### src/rtl/multiplier_booth_sequential.sv
// Sequential signed radix-2 Booth multiplier, full-precision 2*WIDTH-bit product.
// Latency: Product/fin valid WIDTH cycles after the accepting edge.
// Backpressure: none; START is edge-detected and ignored while busy, fin holds until the next accept.
//
// Ports:
//   CLOCK, RESET        rising-edge clock, asynchronous active-high reset
//   START               request, accepted on a 0->1 transition seen while idle
//   Multiplicand (M)    signed operand, sampled on the accepting edge
//   Multiplier   (Q)    signed operand, sampled on the accepting edge
//   Product             registered signed M*Q
//   fin                 level, high while Product holds a completed result
//   busy                high while a multiply is in progress
module multiplier_booth_sequential #(
    parameter int WIDTH = 32
) (
    input  logic                 CLOCK,
    input  logic                 RESET,
    input  logic                 START,
    input  logic [WIDTH-1:0]     Multiplicand,
    input  logic [WIDTH-1:0]     Multiplier,
    output logic [2*WIDTH-1:0]   Product,
    output logic                 fin,
    output logic                 busy
);

    localparam int CW = $clog2(WIDTH + 1);
    localparam logic [CW-1:0] LAST_STEP = CW'(WIDTH - 1);

    typedef enum logic {IDLE, CALC} state_t;

    state_t               state_q, state_d;
    logic                 start_prev_q, start_prev_d;
    // A carries one guard bit so subtracting M = -2^(WIDTH-1) cannot overflow.
    logic [WIDTH:0]       a_q, a_d;
    logic [WIDTH-1:0]     qreg_q, qreg_d;
    logic                 qm1_q, qm1_d;
    logic [WIDTH-1:0]     m_q, m_d;
    logic [CW-1:0]        count_q, count_d;
    logic [2*WIDTH-1:0]   product_q, product_d;
    logic                 fin_q, fin_d;
    logic                 busy_q, busy_d;

    logic [WIDTH:0]       m_ext;
    logic [WIDTH:0]       a_sum;
    logic [WIDTH:0]       a_shift;
    logic [WIDTH-1:0]     q_shift;
    logic                 qm1_shift;

    always_comb begin
        state_d      = state_q;
        start_prev_d = START;
        a_d          = a_q;
        qreg_d       = qreg_q;
        qm1_d        = qm1_q;
        m_d          = m_q;
        count_d      = count_q;
        product_d    = product_q;
        fin_d        = fin_q;
        busy_d       = busy_q;

        // One Booth step: add/subtract M depending on the bit pair, then
        // arithmetic shift of {A, Q, q_-1} right by one.
        m_ext = {m_q[WIDTH-1], m_q};
        case ({qreg_q[0], qm1_q})
            2'b01:   a_sum = a_q + m_ext;
            2'b10:   a_sum = a_q - m_ext;
            default: a_sum = a_q;
        endcase
        {a_shift, q_shift, qm1_shift} = {a_sum[WIDTH], a_sum, qreg_q};

        case (state_q)
            IDLE: begin
                if (START && !start_prev_q) begin
                    state_d = CALC;
                    m_d     = Multiplicand;
                    a_d     = '0;
                    qreg_d  = Multiplier;
                    qm1_d   = 1'b0;
                    count_d = '0;
                    fin_d   = 1'b0;
                    busy_d  = 1'b1;
                end
            end
            CALC: begin
                a_d     = a_shift;
                qreg_d  = q_shift;
                qm1_d   = qm1_shift;
                count_d = count_q + 1'b1;
                if (count_q == LAST_STEP) begin
                    product_d = {a_shift[WIDTH-1:0], q_shift};
                    fin_d     = 1'b1;
                    busy_d    = 1'b0;
                    state_d   = IDLE;
                end
            end
            default: state_d = IDLE;
        endcase
    end

    always_ff @(posedge CLOCK or posedge RESET) begin
        if (RESET) begin
            state_q      <= IDLE;
            start_prev_q <= 1'b0;
            a_q          <= '0;
            qreg_q       <= '0;
            qm1_q        <= 1'b0;
            m_q          <= '0;
            count_q      <= '0;
            product_q    <= '0;
            fin_q        <= 1'b0;
            busy_q       <= 1'b0;
        end else begin
            state_q      <= state_d;
            start_prev_q <= start_prev_d;
            a_q          <= a_d;
            qreg_q       <= qreg_d;
            qm1_q        <= qm1_d;
            m_q          <= m_d;
            count_q      <= count_d;
            product_q    <= product_d;
            fin_q        <= fin_d;
            busy_q       <= busy_d;
        end
    end

    assign Product = product_q;
    assign fin     = fin_q;
    assign busy    = busy_q;

endmodule

### config.mk
export PLATFORM = ihp-sg13g2
export DESIGN_NAME = multiplier_booth_sequential
export DESIGN_NICKNAME = d
export VERILOG_FILES = /design/src/rtl/multiplier_booth_sequential.sv
export SDC_FILE = /design/constraint.sdc
export NUM_CORES = 1
export LEC_CHECK = 0
export BUFFER_PORTS_ARGS = -buffer_cell sg13g2_buf_2
export CAP_MARGIN = 25
export CELL_PAD_IN_SITES_DETAIL_PLACEMENT = 1
export CELL_PAD_IN_SITES_GLOBAL_PLACEMENT = 1
export CORE_MARGIN = 20
export CORE_UTILIZATION = 38
export CTS_CLUSTER_SIZE = 4
export DETAILED_ROUTE_END_ITERATION = 16
export HOLD_SLACK_MARGIN = 0.02
export PLACE_DENSITY = 0.76
export SYNTH_ARGS = -nofsm -noshare
export SYNTH_HDL_FRONTEND = slang
export SYNTH_SLANG_ARGS = --single-unit
### constraint.sdc
create_clock -name CLOCK -period 3 [get_ports CLOCK]
set_input_delay 0.15 -clock CLOCK [delete_from_list [all_inputs] [get_ports CLOCK]]
set_output_delay 0.15 -clock CLOCK [all_outputs]
set_load 0.01 [all_outputs]
# Word-level counts from Yosys, hierarchy flattened
# Cells that the tools add are included.
# Widths: inputs -> output; s select.
# totals
ff_bits	172
out_inout_bits	66
elab_cells	41
# op_classes
addsub	3
n_eq_ne	5
muxes	17
n_bitwise	1
n_reduce_logical	5
# op_table
op	n
$pmux 33 s2	2
$pmux 32 s2	1
$add 33x33->33	1
$mux 33	1
$sub 33x33->33	1
$mux 32	1
$pmux 6 s2	1
$pmux 1 s2	4
$add 6x1->6 const B	1
$eq 6x5->1 const B	1
$mux 1	6
$mux 6	1
$reduce_and 2->1	3
$eq 2x1->1 const B	1
$eq 2x2->1 const B	1
$ne 2x1->1 const B	1
$ne 2x2->1 const B	1
$logic_and 1x1->1	1
$logic_not 1->1	1
$not 1->1	1

# Logic depth before layout (Yosys ltp)
# Gate-level depths: netlist of the first run.
# logic_depth
word_depth	4
mapped_depth	23
depth_no_buf	18

# Worst setup path before layout of the first run
# OpenSTA, ideal clock, no wires.
# synth_path
kind	reg2reg
startpoint	reg m_q[1]
endpoint	reg product_q[62], in the netlist Product[62]
setup_time_ps	122
arrival_time_ps	2848
required_time_ps	2878
slack_ps	30
path_stages_with_launch	23
n_path_buf	4
period_less_slack_ps	2970
path_cell_list	dfrbpq_1 > buf_16 > or4_1 > buf_4 > nor4_2 > and4_1 > buf_8 > buf_16 > nand4_1 > o21ai_1 > a21o_2 > a21oi_2 > o21ai_1 > inv_4 > a21o_1 > a221oi_1 > nand3b_1 > and3_2 > xnor2_1 > mux2_1 > a21oi_2 > nand2_1 > mux2_1
# synth_via
elab_chain_len	2
word_cells_on_any_way	3
# synth_rtl
item	line_no	source
from (decl)	37	logic [WIDTH-1:0] m_q, m_d;
from (signal assigned)	118	m_q <= m_d;
$sub 33x33->33 / $add 33x33->33 (equally long branches)	66, 65	
$pmux 33 s2 *	64	case ({qreg_q[0], qm1_q})
to (signal assigned)	120	product_q <= product_d;
to (decl)	39	logic [2*WIDTH-1:0] product_q, product_d;
# Every way passes the cells marked *; elsewhere a longest branch is shown, timed or not.
# A chain may end at the register's enable or synchronous reset.

# Worst setup path after layout of the first run
# layout_path
startpoint	reg m_q[0]
endpoint	reg product_q[62], in the netlist Product[62]
# The elaborated chain is that of the path after synthesis.

==> impl_metrics.toml, run 1 <==
[run_status]
outcome = "finished, violations left"
violations = "fanout limit, setup timing"

[route]
drt_pass1_iterations = 5
routed-via-count = 10820
routed_via_density = 6.28
drc = 0
ant_nets = 0
post_drt_wl_per_cell_um = 29.1
routed_wl_mm = 50.2
initialDrtViolationCount = 646

[placed_design]
port_buffers = 132
dp_hpwl_mm = 37.5
place_ws_ns = -0.113
place_inst = 1563
routabilityCongestion = 0.558

[timing]
tightest_slew_ns = 0.378
drv_fanout = 1
grt_setup_unrepaired = "true"
fin_hold_ws_ns = 0.0381
period_needed_ns = 3.08
fmax_ghz = 0.325
finalHoldViolations = 0
worst_slack_ns = -0.0808
period_share = 1.03
relSlewSlack = 0.849
slew_violations = 0
setup_viol = 3
final.setup.tns_ns = -0.160
clock_skew_ns = 0.0122

[setup_path]
reg2reg_from = "m_q[0]$_DFFE_PP0P_"
endpoint_kind = "register"
r2r-end = "Product[62]$_DFFE_PP0P_"
endpoint = "Product[62]$_DFFE_PP0P_"
worst_path_max_delay_cell = "or4_1"
critPathMaxFanout = 5
regToRegSetupSlack_ns = -0.08
critical_path.max_stage_delay_ns = 0.25
worstPathArrival_ns = 3.34
r2r_cells = 20
critPathRequiredTime_ns = 3.26
crit_chain = "or4_1 > nor4_2 > buf_2 > and4_2 > nand4_1 > buf_1 > nor4_2 > a21oi_2 > xnor2_1 > buf_1 > nand3_1 > nor2b_1 > nand4_1 > nand4_1 > and3_2 > xnor2_1 > mux2_1 > a21oi_2 > nand2_1 > mux2_1"
cp-startpoint = "m_q[0]$_DFFE_PP0P_"
cp-start-kind = "register"
cp_common_cell = "nand4_1"
path_class = "register to register"

[clock_network]
cts.path.max_buffers = 3
clk_pin_slew_ns = 0.03
cts_tree = "built"
cts_buffers = 49
htreeDepth = 5
clockRootBuffer = "buf_8"
clock_sinks = 171
clk_latency_ns = 0.38

[floorplan]
row_count = 59
fp.coreArea_um2 = 50700
nWellTaps = 0
io_pins = 133
die_y_um = 268
initial_utilization = 0.390
dieArea_um2 = 71900
die_x_um = 268

[global_route]
grt_pass1_wl_mm = 77.2
overflow = 0
grt_use_total = 0.0891
grt_max_degree = 17
antenna_found_initial = 0
grt_pass1_vias = 11154

[synthesis]
syn_nets = 1395
synthXorXnorAreaFrac = 0.0675
synth_area_um2 = 19800
synthSimpleGateAreaFrac = 0.216
netlist_instances = 1328
synth_flop_cell = "dfrbpq_1"
ys_ff_latch = 171
synth_top_cell_area_share = 0.424
synth.area.mux_share = 0.0551
synth_compound_area_frac = 0.173
ys_seq_area_frac = 0.424
yosysWarnings = 1
synth_top_area_cell = "dfrbpq_1"
syn_avg_cell_area_um2 = 14.9
synth.area.top_cells = "dfrbpq_1, o21ai_1, mux2_1"
yosysUniqueCellTypes = 37
synth_comb_area_leader = "simple AND/OR/NAND/NOR gates"

[cells_and_area]
drive_gt1_frac = 0.148
syn2layout_area_growth_pct = 24.9
fin_cells = 1723
n_antenna_cell = 0
nets = 1781

[worst_hold_path]
hold_class = "input port to register"

[run]
maxCapViolCount = 0
[final cells by class]
class | count | area [um^2]
fillers | 3546 | 26100
multi-input cells | 991 | 10300
flip-flops and latches | 171 | 8380
repair buffers | 466 | 4290
clock buffers | 49 | 1500
inverters | 35 | 200
clock inverters | 11 | 59.9
[critical path, delay by kind of cell (launching register included)]
kind	cells	cell delay [ns]
and+or+nand+nor	11	1.58
buffers and inverters	3	0.34
xor gates and xnor gates	2	0.34
muxes	2	0.33
AOI/OAI and AO/OA	2	0.19
DFF	1	0.18
[metal layers]
| metal | global-route usage | wire (um) |
|---|---|---|
| Metal2 | 0.226 | 27100 |
| Metal3 | 0.139 | 21800 |
| Metal4 | 0.000835 | 1340 |
| Metal5 | 0 | 22 |
[synthesized netlist by cell type (34+ instances only)]
cell type,instances
and2_1,55
nand2_1,149
xnor2_1,70
mux2_1,60
buf_1,106
inv_1,34
o21ai_1,184
nand3_1,62
nor3_1,36
nor2_1,80
dfrbpq_1,171
a21oi_1,84
[logic make-up (layout without fill, tap and decap cells)]
group                     Yosys count  in the layout
AOI/OAI and AO/OA                 345            345
xor gates and xnor gates           92             92
and+or+nand+nor                   494            494
muxes                              60             60
DFF                               171            171
buffers and inverters             166            561
[what timing repair did]
| item | 4_1_cts | 5_1_grt |
|---|---|---|
| cloned | 0 | 0 |
| pin swaps | 16 | 44 |
| hold buffers | 56 | 4 |
| gates resized for setup | 12 | 35 |
| endpoints found under the setup margin | 5 | 16 |
| setup buffers | 15 | 25 |
| endpoints found under the hold margin | 56 | 4 |
[registers in the layout (all words and copies together) (netlist names)]
signal / flops
qm1_q: 1
fin: 1
start_prev_q: 1
a_q: 32
busy: 1
Product: 64
count_q: 6
state_q: 1
m_q: 32
qreg_q: 32
[worst min-delay path by stage]
stage                    from                endpoint  slack [ns]  cells after the start
6_report       Multiplier[26]  qreg_q[26]$_DFFE_PP0P_        0.04                      4
5_1_grt        Multiplier[26]  qreg_q[26]$_DFFE_PP0P_        0.02                      4
4_1_cts         Multiplier[8]   qreg_q[8]$_DFFE_PP0P_        0.02                      4
3_5_place_dp            START  start_prev_q$_DFF_PP0_        0.26                      1
3_3_place_gp            START  start_prev_q$_DFF_PP0_        0.26                      1
2_1_floorplan           START  start_prev_q$_DFF_PP0_        0.18                      0
[cells in the final DEF (no fill, tap or decap), types with 62 or more instances in the layout]
master / instances
a21oi_1: 76
buf_1: 240
buf_2: 159
dfrbpq_1: 170
nand2_1: 148
nand3_1: 62
nor2_1: 74
o21ai_1: 184
xnor2_1: 70
[per-stage QoR]
stage,utilization,cell area (um^2)
after detailed placement,0.426,21600
after global placement,0.426,21600
after floorplan,-,19800
final,0.487,24700
after CTS,0.478,24300
after global routing,0.487,24700
Power of run 1 is left out: the tool's default activity adds up to more than one toggle a clock period on the data nets, which glitch-free logic cannot reach.
==> run 2: changes to the inputs <==
Settings changed: ABC_AREA set to 1, PLACE_DENSITY 0.76 to 0.78.
==> impl_metrics.toml, run 2 <==
[run_status]
outcome = "finished, violations left"
violations = "fanout limit, setup timing"

[route]
routed-via-count = 9121
routed_via_density = 5.74
initialDrtViolationCount = 342
ant_nets = 0
drt_pass1_iterations = 5
routed_wl_mm = 43.1
drc = 0
post_drt_wl_per_cell_um = 27.1

[run]
maxCapViolCount = 0

[synthesis]
syn_avg_cell_area_um2 = 14.9
netlist_instances = 1108
synth_flop_cell = "dfrbpq_1"
synth.area.mux_share = 0.0330
ys_seq_area_frac = 0.508
yosysMostFrequentCell = "nand2_1"
syn_nets = 1175
synth_compound_area_frac = 0.106
synthSimpleGateAreaFrac = 0.250
ys_ff_latch = 171
synth_area_um2 = 16500
synth_top_area_cell = "dfrbpq_1"
synth_commonest_cells = "nand2_1, dfrbpq_1, nor2_1"
yosysWarnings = 1
synth.area.top_cells = "dfrbpq_1, nand2_1, a21oi_1"
synth_comb_area_leader = "simple AND/OR/NAND/NOR gates"
synth_top_cell_area_share = 0.508
yosysUniqueCellTypes = 31
synthXorXnorAreaFrac = 0.0449

[clock_network]
cts_buffers = 49
htreeDepth = 5
clk_pin_slew_ns = 0.03
clockRootBuffer = "buf_8"
cts_tree = "built"
clock_sinks = 171
clk_latency_ns = 0.38
cts.path.max_buffers = 3

[global_route]
overflow = 0
antenna_found_initial = 0
grt_max_degree = 17
grt_use_total = 0.0927
grt_pass1_wl_mm = 67.3
grt_pass1_vias = 9716

[floorplan]
dieArea_um2 = 61600
initial_utilization = 0.388
die_x_um = 248
nWellTaps = 0
row_count = 54
io_pins = 133
fp.coreArea_um2 = 42400
die_y_um = 248

[setup_path]
crit_buf_inv = 4
cp_top_family = "simple AND/OR/NAND/NOR gates"
endpoint_kind = "register"
cp_common_cell = "nand2_2"
regToRegSetupSlack_ns = -0.38
critPathMaxFanout = 4
path_class = "register to register"
critical_path.max_stage_delay_ns = 0.18
critPathRequiredTime_ns = 3.25
cp-start-kind = "register"
worst_path_max_delay_cell = "dfrbpq_1"
worstPathArrival_ns = 3.62

[cells_and_area]
largest_register_ffs = 64
drive_gt1_frac = 0.205
final_cell_mix = "buf_1, nand2_1, dfrbpq_1"
fillCellCount = 2985
final_common_cell = "buf_1"
n_antenna_cell = 0
syn2layout_area_growth_pct = 35.5
nets = 1646

[timing]
tightest_slew_ns = 0.475
clock_skew_ns = 0.0181
worst_slack_ns = -0.375
fmax_ghz = 0.296
slew_violations = 0
period_share = 1.13
setup_viol = 21
finalHoldViolations = 0
drv_fanout = 1
relSlewSlack = 0.811
grt_setup_unrepaired = "true"
period_needed_ns = 3.38

[placed_design]
place_ws_ns = -0.254
port_buffers = 132
dp_hpwl_mm = 28.8
routabilityCongestion = 0.525

[worst_hold_path]
hold_class = "input port to asynchronous set/reset pin"
==> run 2: cell types whose count changed after synthesis, sizes merged, moves of 30 or more <==
cell / before / now
o21ai: 184 / 64
nand2: 150 / 252
buf: 131 / 50
inv: 35 / 103
nor2: 81 / 139
and2: 55 / 4
mux2: 60 / 30
nor3: 36 / 6
==> run 2: final cells by class <==
type	count	area, um^2	area share
Inverter	103	577	0.0258
Multi-Input combinational cell	784	7490	0.335
Timing Repair Buffer	470	4310	0.193
Sequential cell	171	8380	0.375
Clock inverter	11	59.9	0.00268
Clock buffer	49	1500	0.0674
==> run 2: final timing paths <==
check,startpoint,end,cells past startpoint
min,RESET,qreg_q[12]$_DFFE_PP0P_,3
min reg2reg,a_q[15]$_DFFE_PP0P_,a_q[15]$_DFFE_PP0P_,2
max in group asynchronous,RESET,m_q[14]$_DFFE_PP0P_,5
min in group CLOCK,START,start_prev_q$_DFF_PP0_,2
max reg2reg,m_q[0]$_DFFE_PP0P_,Product[63]$_DFFE_PP0P_,35
max,m_q[0]$_DFFE_PP0P_,Product[63]$_DFFE_PP0P_,35
==> run 2: cell families (layout without fill, tap and decap cells) <==
family	Yosys count	after routing
buffers and inverters	153	633
DFF	171	171
and+or+nand+nor	514	514
AOI/OAI and AO/OA	189	189
muxes	30	30
xor gates and xnor gates	51	51
==> run 2: tightest hold or removal path: stages <==
cell	delay, ns
buf_2	0.06
inv_2	0.09
buf_1	0.15
==> run 2: per-layer routing <==
layer,track usage,up-vias,wire (um)
Metal3,0.132,175,17200
Metal4,0.00561,0,1260
Metal5,0,-,0
Metal2,0.247,4296,24600
Metal1,-,4650,-
==> run 2: repair_timing <==
item / CTS / global route
pin swaps: 12 / 47
setup endpoints to repair: 14 / 36
setup buffers: 148 / 50
hold endpoints to repair: 65 / 0
hold buffers: 65 / 0
gates resized for setup: 33 / 78
gates cloned: 0 / 0
==> run 2: stage by stage <==
stage | instances | TNS (ns) | utilization | hold WS, ns | cell area [um^2]
final | 1588 | -4.83 | 0.526 | 0.206 | 22300
after global routing | 1588 | -12.60 | 0.526 | 0.173 | 22300
after CTS | 1607 | -1.35 | 0.522 | 0.188 | 22200
after detailed placement | 1334 | -1.72 | 0.432 | 0.262 | 18300
after global placement | 1334 | -0.308 | 0.432 | 0.261 | 18300
after floorplan | 1108 | 0 | - | 0.182 | 16500
Power of run 2 is left out for the same reason.
==> run 3: changes to the inputs <==
Settings changed: CELL_PAD_IN_SITES_DETAIL_PLACEMENT 1 to 0.
==> impl_metrics.toml, run 3 (same netlist as run 2, synthesis figures left out) <==
[run_status]
outcome = "finished, violations left"
violations = "fanout limit, setup timing"

[clock_network]
clk_latency_ns = 0.37
cts_buffers = 49
clk_pin_slew_ns = 0.03
cts_tree = "built"
cts.path.max_buffers = 3
clock_sinks = 171
clockRootBuffer = "buf_8"
htreeDepth = 5

[setup_path]
critical_path.max_stage_delay_ns = 0.21
cp_common_cell = "nand2_2"
critPathRequiredTime_ns = 3.25
worstPathArrival_ns = 3.42
worst_path_max_delay_cell = "nand3b_1"
path_depth = 35
r2r-end = "Product[63]$_DFFE_PP0P_"
crit_buf_inv = 3
cp-start-kind = "register"
cp_top_family = "simple AND/OR/NAND/NOR gates"
endpoint_kind = "register"
critPathMaxFanout = 4
cp-startpoint = "m_q[1]$_DFFE_PP0P_"
path_class = "register to register"
endpoint = "Product[63]$_DFFE_PP0P_"
regToRegSetupSlack_ns = -0.17
reg2reg_from = "m_q[1]$_DFFE_PP0P_"
r2r_cells = 35

[timing]
fin_hold_ws_ns = 0.229
period_share = 1.06
setup_viol = 8
grt_setup_unrepaired = "true"
slew_violations = 0
relSlewSlack = 0.829
clock_skew_ns = 0.00961
drv_fanout = 1
fmax_ghz = 0.315
worst_slack_ns = -0.173
period_needed_ns = 3.17
finalHoldViolations = 0
tightest_slew_ns = 0.429

[global_route]
grt_pass1_vias = 8858
antenna_found_initial = 0
grt_max_degree = 17
grt_use_total = 0.0775
overflow = 0
grt_pass1_wl_mm = 56.9

[floorplan]
nWellTaps = 0
io_pins = 133
die_x_um = 248
initial_utilization = 0.388
fp.coreArea_um2 = 42400
row_count = 54
die_y_um = 248
dieArea_um2 = 61600

[placed_design]
port_buffers = 132
dp_hpwl_mm = 26.1
place_inst = 1334
placed_cell_area_um2 = 18300
place_ws_ns = -0.125
routabilityCongestion = 0.525

[route]
initialDrtViolationCount = 281
routed-via-count = 8399
drt_pass1_iterations = 4
ant_nets = 0
post_drt_wl_per_cell_um = 23.0
routed_via_density = 5.43
drc = 0
routed_wl_mm = 35.6

[cells_and_area]
stdcell_area_um2 = 22000
n_antenna_cell = 0
final_cell_mix = "buf_1, nand2_1, dfrbpq_1"
syn2layout_area_growth_pct = 33.3
final_common_cell = "buf_1"
largest_register_ffs = 64
nets = 1604
fin_cells = 1546
drive_gt1_frac = 0.204

[worst_hold_path]
hold_class = "input port to asynchronous set/reset pin"

[run]
maxCapViolCount = 0
==> run 3: cell count changes in the layout (fill, tap and decap cells not counted), moves of 4 or more <==
cell     delta
buf_1      -37
a21oi_1     +4
a21oi_2     -4
buf_2       -4
==> run 3: stage by stage <==
step           setup TNS (ns)   util
6_report               -0.801  0.518
5_1_grt                 -5.53  0.518
4_1_cts                -0.281  0.512
3_5_place_dp           -0.686  0.432
3_3_place_gp           -0.308  0.432
2_1_floorplan               0      -
==> run 3: how the worst min path moves through the flow <==
stage / to / slack (ns) / depth (start not counted)
6_report: qreg_q[12]$_DFFE_PP0P_ / 0.23 / 3
5_1_grt: Product[9]$_DFFE_PP0P_ / 0.20 / 3
4_1_cts: qreg_q[12]$_DFFE_PP0P_ / 0.19 / 3
3_5_place_dp: start_prev_q$_DFF_PP0_ / 0.26 / 1
3_3_place_gp: start_prev_q$_DFF_PP0_ / 0.26 / 1
2_1_floorplan: start_prev_q$_DFF_PP0_ / 0.18 / 0
==> run 3: timing repair <==
item,in CTS,in global routing
pin swaps,7,34
setup endpoints to repair,11,31
setup buffers,96,28
hold endpoints to repair,65,0
hold buffers,65,0
resized for setup,15,84
==> run 3: layout make-up <==
cell class / count / area [um^2]
Sequential cell: 171 / 8380
Timing Repair Buffer: 428 / 3990
Clock buffer: 49 / 1500
Clock inverter: 11 / 59.9
Fill cell: 2455 / 20500
Inverter: 103 / 581
Multi-Input combinational cell: 784 / 7450
==> run 3: worst min-delay path: stages <==
cell	delay [ns]
buf_2	0.06
inv_2	0.11
buf_1	0.16
==> run 3: per-layer routing <==
| layer | part of all wire | track usage | vias up | wire length (um) |
|---|---|---|---|---|
| Metal1 | - | - | 4568 | - |
| Metal3 | 0.44 | 0.122 | 123 | 15600 |
| Metal2 | 0.54 | 0.195 | 3706 | 19300 |
| Metal5 | 0.000028 | 0 | - | 1 |
| Metal4 | 0.019 | 0.00121 | 2 | 665 |
Power of run 3 is left out for the same reason.
